[src/rtl/lr_expand.sv]
// Expands one compressed check-to-variable word into six signed per-edge
// messages, emitted serially one edge per cycle over a valid/ready stream.
module lr_expand #(
  parameter int D_WID   = 8,
  parameter int CNT_WID = 16
) (
  input  logic                 clk,
  input  logic                 reset,
  input  logic                 lr_valid,
  output logic                 lr_ready,
  input  logic [2*D_WID+9:0]   lr_in,
  input  logic                 lr_zero,
  output logic                 msg_valid,
  input  logic                 msg_ready,
  output logic [D_WID-1:0]     msg_out,
  output logic [2:0]           msg_idx,
  output logic                 msg_last,
  output logic [CNT_WID-1:0]   word_cnt,
  output logic                 loc_err,
  input  logic                 err_clr
);

  localparam int W = 2*D_WID+10;

  typedef enum logic {IDLE = 1'b0, SEND = 1'b1} state_t;

  state_t             state_r, state_n;
  logic [2:0]         idx_r, idx_n;
  logic [W-1:0]       hold_r, hold_n;
  logic               zero_r, zero_n;
  logic               capture_s, cnt_inc_s, ready_s;
  logic               msg_valid_r, msg_last_r, loc_err_r;
  logic [D_WID-1:0]   msg_out_r;
  logic [2:0]         msg_idx_r;
  logic [CNT_WID-1:0] word_cnt_r;

  // Edge k takes the second minimum only at the least location; an out-of-range
  // location (6/7) never matches, so every edge then takes the least magnitude.
  function automatic logic [D_WID-1:0] expand_edge(input logic [W-1:0] w,
                                                   input logic       z,
                                                   input logic [2:0] k);
    logic [D_WID-1:0] mag;
    logic [D_WID-1:0] lim;
    logic [5:0]       s;
    logic             neg;
    s   = w[5:0];
    mag = (w[9:7] == k) ? w[D_WID+9:10] : w[2*D_WID+9:D_WID+10];
    lim = mag[D_WID-1] ? {1'b0, {(D_WID-1){1'b1}}} : mag;
    neg = s[3'd5 - k] ^ w[6];
    return z ? {D_WID{1'b0}}
             : (neg ? (~lim + {{(D_WID-1){1'b0}}, 1'b1}) : lim);
  endfunction

  // State register
  always_ff @(posedge clk) begin
    if (reset) state_r <= IDLE;
    else       state_r <= state_n;
  end

  // Next-state, edge index and handshake decode
  always_comb begin
    state_n   = state_r;
    idx_n     = idx_r;
    capture_s = 1'b0;
    cnt_inc_s = 1'b0;
    ready_s   = 1'b0;
    case (state_r)
      IDLE: begin
        ready_s = 1'b1;
        if (lr_valid) begin
          capture_s = 1'b1;
          idx_n     = 3'd0;
          state_n   = SEND;
        end else begin
          state_n   = IDLE;
        end
      end
      SEND: begin
        if (msg_ready) begin
          if (idx_r == 3'd5) begin
            ready_s   = 1'b1;
            cnt_inc_s = 1'b1;
            if (lr_valid) begin
              capture_s = 1'b1;
              idx_n     = 3'd0;
            end else begin
              state_n   = IDLE;
            end
          end else begin
            idx_n = idx_r + 3'd1;
          end
        end else begin
          idx_n = idx_r;
        end
      end
      default: begin
        state_n = IDLE;
      end
    endcase
  end

  assign lr_ready = ready_s & ~reset;
  assign hold_n   = capture_s ? lr_in   : hold_r;
  assign zero_n   = capture_s ? lr_zero : zero_r;

  // Hold register, registered message outputs, counter and sticky error
  always_ff @(posedge clk) begin
    if (reset) begin
      hold_r      <= {W{1'b0}};
      zero_r      <= 1'b0;
      idx_r       <= 3'd0;
      msg_valid_r <= 1'b0;
      msg_out_r   <= {D_WID{1'b0}};
      msg_idx_r   <= 3'd0;
      msg_last_r  <= 1'b0;
      word_cnt_r  <= {CNT_WID{1'b0}};
      loc_err_r   <= 1'b0;
    end else begin
      hold_r      <= hold_n;
      zero_r      <= zero_n;
      idx_r       <= idx_n;
      msg_valid_r <= (state_n == SEND);
      msg_idx_r   <= idx_n;
      msg_last_r  <= (state_n == SEND) && (idx_n == 3'd5);
      msg_out_r   <= (state_n == SEND) ? expand_edge(hold_n, zero_n, idx_n)
                                       : {D_WID{1'b0}};
      word_cnt_r  <= word_cnt_r + {{(CNT_WID-1){1'b0}}, cnt_inc_s};
      if (capture_s && (lr_in[9:7] > 3'd5)) begin
        loc_err_r <= 1'b1;
      end else if (err_clr) begin
        loc_err_r <= 1'b0;
      end else begin
        loc_err_r <= loc_err_r;
      end
    end
  end

  assign msg_valid = msg_valid_r;
  assign msg_out   = msg_out_r;
  assign msg_idx   = msg_idx_r;
  assign msg_last  = msg_last_r;
  assign word_cnt  = word_cnt_r;
  assign loc_err   = loc_err_r;

endmodule

[config.mk]
export PLATFORM = ihp-sg13g2
export DESIGN_NAME = lr_expand
export DESIGN_NICKNAME = d
export VERILOG_FILES = /design/src/rtl/lr_expand.sv
export SDC_FILE = /design/constraint.sdc
export NUM_CORES = 1
export LEC_CHECK = 0
export BUFFER_PORTS_ARGS = -buffer_cell sg13g2_buf_2
export CORE_MARGIN = 25
export CORE_UTILIZATION = 50
export CTS_CLUSTER_SIZE = 4
export DETAILED_ROUTE_END_ITERATION = 12
export PLACE_DENSITY = 0.74
export SLEW_MARGIN = 20
export SYNTH_ARGS = -nofsm -noshare
export SYNTH_HDL_FRONTEND = slang
export SYNTH_SLANG_ARGS = --single-unit
export TNS_END_PERCENT = 10
[constraint.sdc]
create_clock -name clk -period 3 [get_ports clk]
set_clock_uncertainty 0.2 [all_clocks]
set_input_delay 0.6 -clock clk [delete_from_list [all_inputs] [get_ports clk]]
set_output_delay 0.6 -clock clk [all_outputs]
set_load 0.03 [all_outputs]
==> results.toml, run 1 <==
[clock_network]
clock_latency_ps = 330
cts_num_sinks = 57
numCtsBuffers = 17
ctsHoldBuffers = 0
cts_max_level = 4
root_buffer = "buf_4"
cts_tree = "done"
clockBufferDepth = 2
cts-resized-gates = 0
clk_pin_slew_ps = 30
postCtsSetupBuffers = 0

[route]
routed_wl_um = 10500
drt_iter0_drc = 163
wl_metal2_um = 5710
metal3_length_um = 4450
vias = 2628
wire_per_inst_um = 21.9
first_pass_iters = 5
viasPerCell = 5.46
ant_nets = 0
route.metal4.wl_um = 367
route.detailed.drc = 0

[floorplanning]
io-pin-count = 63
start_util_pct = 52.8
rows = 27
dieArea_mm2 = 0.0247
die_height_um = 157
tapCellCount = 0
core_mm2 = 0.0109
dieWidth_um = 157

[global_route]
globalRoutemetal4Util_pct = 0
grt_overflow_total = 0
grtUsagemetal3_pct = 9.36
grt_max_degree = 17
grt_busiest_layer = "Metal2"
grt_pass1_wl_um = 17000
antenna_found_initial = 0
grt_pass1_vias = 2733
grt_util_all_layers_pct = 6.24
use_metal2_pct = 16.4

[sta]
period_share_pct = 84.6
period_minus_slack_ps = 2540
tightestPinTransition_ps = 357
setup_tns_ps = 0
max_slew_margin_pct = 85.8
fmax_mhz = 394
rsz0062_at_grt = "false"
hold_viol_final = 0
drv_fanout = 1
setup_viol = 0
slew_violations = 0
holdWs_ps = 101

[logic_synthesis]
synth.avg_cell_area_um2 = 17.3
yosys-top-cells-count = "dfrbpq_1 (57), nand2_1 (41), nor2_1 (40)"
seq_area_frac_synth_pct = 48.6
synth_area_mm2 = 0.00574
yosysTopAreaCell = "dfrbpq_1"
ys_warn_count = 1
ys_top_cells_by_area = "dfrbpq_1 (49%), nand2_1 (5.2%), nor2_1 (5.1%), mux4_1 (4.6%), a21oi_1 (4.1%)"
ys_types = 39
yosys_register_bits = 57
synthCells = 333
synth_ff_type = "dfrbpq_1"
yosysMostFrequentCell = "dfrbpq_1"
synth.top_cell.area_share_pct = 48.6

[pwr]
p_leak_nw = 266
total_power_mw = 1.93
power_density_mw_per_mm2 = 272
ir_worst_vdd_mv = 3.86

[setup_path]
cpMostUsedCell = "o21ai_1"
crit_slowest_cell = "o21ai_1"
crit_path_start_kind = "input port"
cp_max_fo = 8
path_class = "input port to register"
cp_data_required_time_ps = 3010
max_stage_delay_ps = 320
worstPathArrival_ps = 2550
end_kind = "register"
path_cells = "buf_2, nand2_2, o21ai_1, a22oi_1, xor2_1, nand4_1, buf_1, mux4_1, or4_1, o21ai_1, mux2_1"

[placed_design]
gp_congestion = 0.521
io_buffers = 62
place_hpwl_um = 8500
place_inst = 457

[flow_run]
max_cap_viol_count = 0

[finish]
drive_gt1_share_pct = 19.3
syn2layout_area_growth_pct = 23.7
antenna_cells = 0
final_core_util_pct = 65.3
stdcell_count = 481
fin_nets = 508

[status]
status = "finished with violations"
violations = "max-fanout violations"

[worst_hold_path]
hp-class = "register to register"
## sequential cells by signal (all words and copies together) (netlist names)
signal / cells
msg_valid: 1
hold_r: 26
msg_idx: 3
msg_out: 8
zero_r: 1
loc_err: 1
msg_last: 1
word_cnt: 16
## area by class of cell
cell class / count / area [µm²]
Clock inverter: 7 / 38.1
Inverter: 17 / 92.5
Multi-Input combinational cell: 239 / 2620
Timing Repair Buffer: 87 / 751
Clock buffer: 17 / 392
Tie cell: 57 / 414
Fill cell: 580 / 3770
Sequential cell: 57 / 2790
## path summary, 6_finish.rpt
kind	startpoint	endpoint	slack, ps	cells past startpoint
max reg2reg	msg_idx[1]	msg_out[5]	520	10
min reg2reg	hold_r[14]	hold_r[14]	100	2
max	msg_ready	msg_out[5]	460	11
min	hold_r[14]	hold_r[14]	100	2
## worst max-delay path: cells and delay by family
kind                      cells  cell delay, ps
buffers and inverters         2             270
muxes                         2             410
xor gates and xnor gates      1             120
AOI/OAI and AO/OA             3             640
and+or+nand+nor               3             510
## layer usage
metal / share of wire [%] / vias up
Metal5: 0.10 / -
Metal4: 3.5 / 3
Metal3: 42 / 70
Metal2: 54 / 1143
Metal1: - / 1412
## power by group
group	switching, mW	internal [mW]	total, mW
sequential	0.00923	1.07	1.08
combinational	0.121	0.102	0.223
clock	0.220	0.408	0.628
## stage by stage
| stage | area (µm²) | worst slack [ps] |
|---|---|---|
| 2_1_floorplan | 6150 | 564 |
| 3_3_place_gp | 6670 | 221 |
| 3_5_place_dp | 6670 | 167 |
| 4_1_cts | 7100 | 488 |
| 5_1_grt | 7100 | 332 |
| 6_report | 7100 | 462 |
## kinds of logic after synthesis
| group | Yosys count | share of synthesized area, % |
|---|---|---|
| AOI/OAI and AO/OA | 44 | 7.55 |
| DFF | 57 | 48.6 |
| xor gates and xnor gates | 20 | 5.05 |
| other | 1 | 0.126 |
| buffers and inverters | 36 | 5.59 |
| and+or+nand+nor | 151 | 22.9 |
| muxes | 24 | 10.2 |
## cells in the final DEF (no fill, tap or decap), types with 2 or more instances in the layout
master,count
mux2_1,12
a221oi_1,4
a22oi_1,4
tiehi,57
nand3b_1,2
or2_1,6
xnor2_1,10
nand3_1,7
xor2_1,10
buf_4,2
a21oi_1,26
nor2_1,40
buf_8,16
buf_2,62
mux2_2,5
dfrbpq_1,57
nand4_1,3
nor3_1,8
and3_1,2
nor4_1,3
buf_1,24
inv_1,24
and2_1,10
mux4_1,7
nand2b_1,5
o21ai_1,9
nand2_1,41
and4_1,3
nor2b_1,10
or3_1,3
No activity file was read; power rests on OpenSTA's default activity.
==> inputs of run 2 (changes only) <==
- PLACE_DENSITY: 0.74 -> 0.77
- clock period: 3 -> 2.07 ns (I/O delays scaled with it)
==> results.toml, run 2 (synthesis gave the netlist of run 1 again) <==
[global_route]
grt_util_all_layers_pct = 6.92
grt_pass1_vias = 2970
antenna_found_initial = 0
grt_max_degree = 17
grt_pass1_wl_um = 18600
grt_overflow_total = 0

[setup_path]
end_kind = "register"
worstPathArrival_ps = 2150
cpMostUsedCell = "buf_2"
cp_data_required_time_ps = 2090
path_class = "register to register"
crit_path_start_kind = "register"
crit_slowest_cell = "dfrbpq_1"
reg2regPathDepth = 12
reg2reg_slack_ps = -60
cp_max_fo = 7
max_stage_delay_ps = 210
path_cells = "nand2b_2, o21ai_1, buf_2, and3_2, or3_1, nand4_1, buf_4, mux2_2, buf_2, nor4_2, a21oi_2, mux2_1"

[floorplanning]
core_mm2 = 0.0109
start_util_pct = 52.8
rows = 27
die_height_um = 157
tapCellCount = 0
dieArea_mm2 = 0.0247
io-pin-count = 63
dieWidth_um = 157

[finish]
stdcell_count = 531
register_area_mm2 = 0.00279
final_common_cell = "buf_2"
nFillCells = 519
syn2layout_area_growth_pct = 32.4
fin_nets = 558
final_core_util_pct = 69.9
layout_common_cells = "buf_2 (74), tiehi (57), dfrbpq_1 (56), buf_1 (56), nand2_1 (41)"
multiInputGateArea_mm2 = 0.00269
largest_register_ffs = 26
top_register = "hold_r"
antenna_cells = 0
drive_gt1_share_pct = 23.2

[sta]
rsz0062_at_grt = "true"
fmax_mhz = 469
period_minus_slack_ps = 2130
fin_ws_ps = -63.5
setup_tns_ps = -284
holdWs_ps = 43.0
drv_fanout = 1
slew_violations = 0
period_share_pct = 103
hold_viol_final = 0
max_slew_margin_pct = 92.0
tightestPinTransition_ps = 200
setup_viol = 7

[status]
violations = "max-fanout violations, negative setup slack"
status = "finished with violations"

[route]
first_pass_iters = 4
wire_per_inst_um = 22.5
route.detailed.drc = 0
ant_nets = 0
vias = 2851
viasPerCell = 5.37
drt_iter0_drc = 191
routed_wl_um = 12000

[placed_design]
place_inst = 501
place_hpwl_um = 9440
io_buffers = 62
gp_congestion = 0.521

[worst_hold_path]
hp-class = "input port to register"
holdPathStages = 3

[pwr]
power_density_mw_per_mm2 = 380
p_leak_nw = 249
ir_worst_vdd_mv = 3.99

[clock_network]
cts_max_level = 4
clock_latency_ps = 340
numCtsBuffers = 17
ctsHoldBuffers = 0
cts_tree = "done"
clk_pin_slew_ps = 30
cts_num_sinks = 57
root_buffer = "buf_4"
clockBufferDepth = 2

[flow_run]
max_cap_viol_count = 0
-- run 2: cell types whose count changed in the layout (fill, tap and decap cells not counted), moves of 3 or more --
cell / before / now
a21oi_2: 1 / 4
buf_4: 2 / 7
buf_1: 24 / 56
buf_2: 62 / 74
a21oi_1: 26 / 23
-- run 2: where the power goes --
| part | internal [mW] | switching (mW) |
|---|---|---|
| combinational | 0.192 | 0.206 |
| sequential | 1.55 | 0.0130 |
| clock | 0.592 | 0.333 |
| total | 2.34 | 0.552 |
-- run 2: final timing paths --
kind | start | end
setup / recovery | msg_idx[1] | msg_out[6]
hold / removal | lr_in[0] | hold_r[0]
setup reg to reg | msg_idx[1] | msg_out[6]
hold reg to reg | hold_r[5] | hold_r[5]
-- run 2: through the flow --
step | setup slack (ps) | power [mW] | cell area (µm²)
5_1_grt | -246 | 3.00 | 7600
3_3_place_gp | -304 | 1.93 | 7030
6_report | -63.5 | 2.89 | 7600
2_1_floorplan | -135 | 1.83 | 6170
3_5_place_dp | -339 | 1.94 | 7030
4_1_cts | -48.9 | 2.88 | 7520
-- run 2: final cells by class --
cell class / instances / area share (%)
Clock buffer: 17 / 5.15
Clock inverter: 7 / 0.501
Inverter: 17 / 1.22
Multi-Input combinational cell: 239 / 35.3
Sequential cell: 57 / 36.7
Tie cell: 57 / 5.44
Timing Repair Buffer: 137 / 15.6
-- run 2: metal layers --
layer	wire, µm	vias to the layer above	global-route usage, %
Metal3	5060	66	10.5
Metal2	6510	1276	17.9
Metal1	-	1509	-
Metal4	380	0	0.168
Metal5	0	-	0
-- run 2: worst max-delay path: cells and delay by family, from the launching register on --
family,cells,cell delay [ps]
mux,2,280
buf+inv,3,360
compound gates,2,250
simple gates,5,710
flops,1,210
-- run 2: timing repair --
| action | in CTS | in global routing |
|---|---|---|
| pin swaps | 5 | 9 |
| setup buffers | 4 | 2 |
| setup endpoints to repair | 8 | 16 |
| resized for setup | 5 | 17 |
==> inputs of run 3 (changes only) <==
- CELL_PAD_IN_SITES_DETAIL_PLACEMENT: unset -> 1
- CELL_PAD_IN_SITES_GLOBAL_PLACEMENT: unset -> 1
- CORE_MARGIN: 25 -> 35
- CORE_UTILIZATION: 50 -> 41
- PLACE_DENSITY: 0.77 -> unset
- PLACE_DENSITY_LB_ADDON: unset -> 0.1
==> results.toml, run 3 (synthesis gave the netlist of run 1 again) <==
[status]
status = "finished with violations"
violations = "max-fanout violations, negative setup slack"

[clock_network]
clock_latency_ps = 330
cts_num_sinks = 57
numCtsBuffers = 17
cts_tree = "done"
clockBufferDepth = 2
clk_pin_slew_ps = 30
root_buffer = "buf_4"
cts_max_level = 4

[floorplanning]
rows = 30
dieArea_mm2 = 0.0355
die_height_um = 188
io-pin-count = 63
dieWidth_um = 188
tapCellCount = 0
core_mm2 = 0.0134
start_util_pct = 42.9

[finish]
final_common_cell = "buf_2"
final_core_util_pct = 57.4
syn2layout_area_growth_pct = 33.8
top_register = "hold_r"
antenna_cells = 0
stdcell_count = 542
fin_area_mm2 = 0.00769
fin_nets = 569
drive_gt1_share_pct = 22.5
layout_common_cells = "buf_2 (77), buf_1 (63), tiehi (57), dfrbpq_1 (55), nand2_1 (41)"
largest_register_ffs = 26
nFillCells = 946

[sta]
setup_viol = 7
hold_viol_final = 0
period_minus_slack_ps = 2140
fmax_mhz = 468
drv_fanout = 1
max_slew_margin_pct = 92.3
slew_violations = 0
rsz0062_at_grt = "true"
setup_tns_ps = -246
fin_ws_ps = -68.3
tightestPinTransition_ps = 193
period_share_pct = 103

[route]
metal3_length_um = 6070
viasPerCell = 5.18
routed_wl_um = 13800
drt_iter0_drc = 102
first_pass_iters = 4
vias = 2805
wl_metal2_um = 7660
ant_nets = 0
route.detailed.drc = 0
route.metal4.wl_um = 111
wire_per_inst_um = 25.5

[setup_path]
max_stage_delay_ps = 210
cp_data_required_time_ps = 2080
crit_slowest_cell = "or4_1"
path_cells = "and2_1, mux2_1, o21ai_1, buf_2, xor2_1, nand4_1, buf_2, buf_8, mux2_2, or4_1, o21ai_1, mux2_1"
r2r_start = "msg_idx[0]"
path_class = "register to register"
crit_path_start_kind = "register"
reg2reg_slack_ps = -70
end_kind = "register"
startpoint = "msg_idx[0]"
cp_max_fo = 8
reg2regPathDepth = 12
worstPathArrival_ps = 2150

[worst_hold_path]
holdPathStages = 2
hp-class = "input port to register"
min_from = "reset"

[pwr]
power_density_mw_per_mm2 = 378
ir_worst_vdd_mv = 4.57
p_leak_nw = 343

[global_route]
antenna_found_initial = 0
grt_max_degree = 17
grt_util_all_layers_pct = 5.24
grt_overflow_total = 0
grt_pass1_wl_um = 21100
grt_pass1_vias = 3169

[placed_design]
place_area_mm2 = 0.00718
place_inst = 512
gp_congestion = 0.511
io_buffers = 62
place_hpwl_um = 11100

[flow_run]
max_cap_viol_count = 0
run 3: cell count changes in the layout (fill, tap and decap cells not counted), moves of 2 or more:
cell / before / now
buf_2: 74 / 77
buf_1: 56 / 63
nor3_1: 6 / 8
nor3_2: 3 / 1
buf_4: 7 / 5
a21oi_2: 4 / 2
buf_8: 17 / 20
a21oi_1: 23 / 25
run 3: path summary, 6_finish.rpt:
| kind | endpoint |
|---|---|
| max | msg_out[5] |
| min | hold_r[3] |
| max reg2reg | msg_out[5] |
| min reg2reg | hold_r[3] |
run 3: cell type report:
class,instances,area [µm²],share of cell area [%]
repair buffers,148,1310,17.0
clock buffers,17,392,5.10
clock inverters,7,38.1,0.496
tie cells,57,414,5.38
flip-flops and latches,57,2800,36.4
multi-input cells,239,2650,34.4
inverters,17,94.3,1.23
run 3: metal layers:
metal	share of wire, %	global-route usage [%]	vias up
Metal1	-	-	1532
Metal3	44	8.56	20
Metal2	55	12.8	1253
Metal5	0	0	-
Metal4	0.80	0.0604	0
run 3: report_power, final:
group	internal (mW)	switching [mW]	total (mW)
clock	0.591	0.346	0.938
sequential	1.55	0.0146	1.57
combinational	0.195	0.207	0.402
total	2.34	0.567	2.91
run 3: per-stage QoR:
step                      setup slack (ps)  total power [mW]  hold WS [ps]
after floorplan                       -135              1.83          77.3
after global placement                -342              1.96          86.0
after detailed placement              -409              1.97          92.6
after CTS                            -75.6              2.93          43.1
after global routing                  -174              3.02          37.9
final                                -68.3              2.91          50.3
run 3: worst max-delay path: cells and delay by family (launching register included):
| kind | cells | cell delay, ps |
|---|---|---|
| AND/OR/NAND/NOR | 3 | 450 |
| buffers and inverters | 3 | 330 |
| flip-flops | 1 | 190 |
| AO/OA/AOI/OAI | 2 | 230 |
| XOR/XNOR | 1 | 140 |
| multiplexers | 3 | 510 |
run 3: repair_timing:
| item | in CTS | in global routing |
|---|---|---|
| hold buffers | 0 | 0 |
| gates resized for setup | 7 | 4 |
| endpoints found under the setup margin | 7 | 14 |
| pin swaps | 9 | 5 |
| cloned | 0 | 0 |
| setup buffers | 5 | 1 |
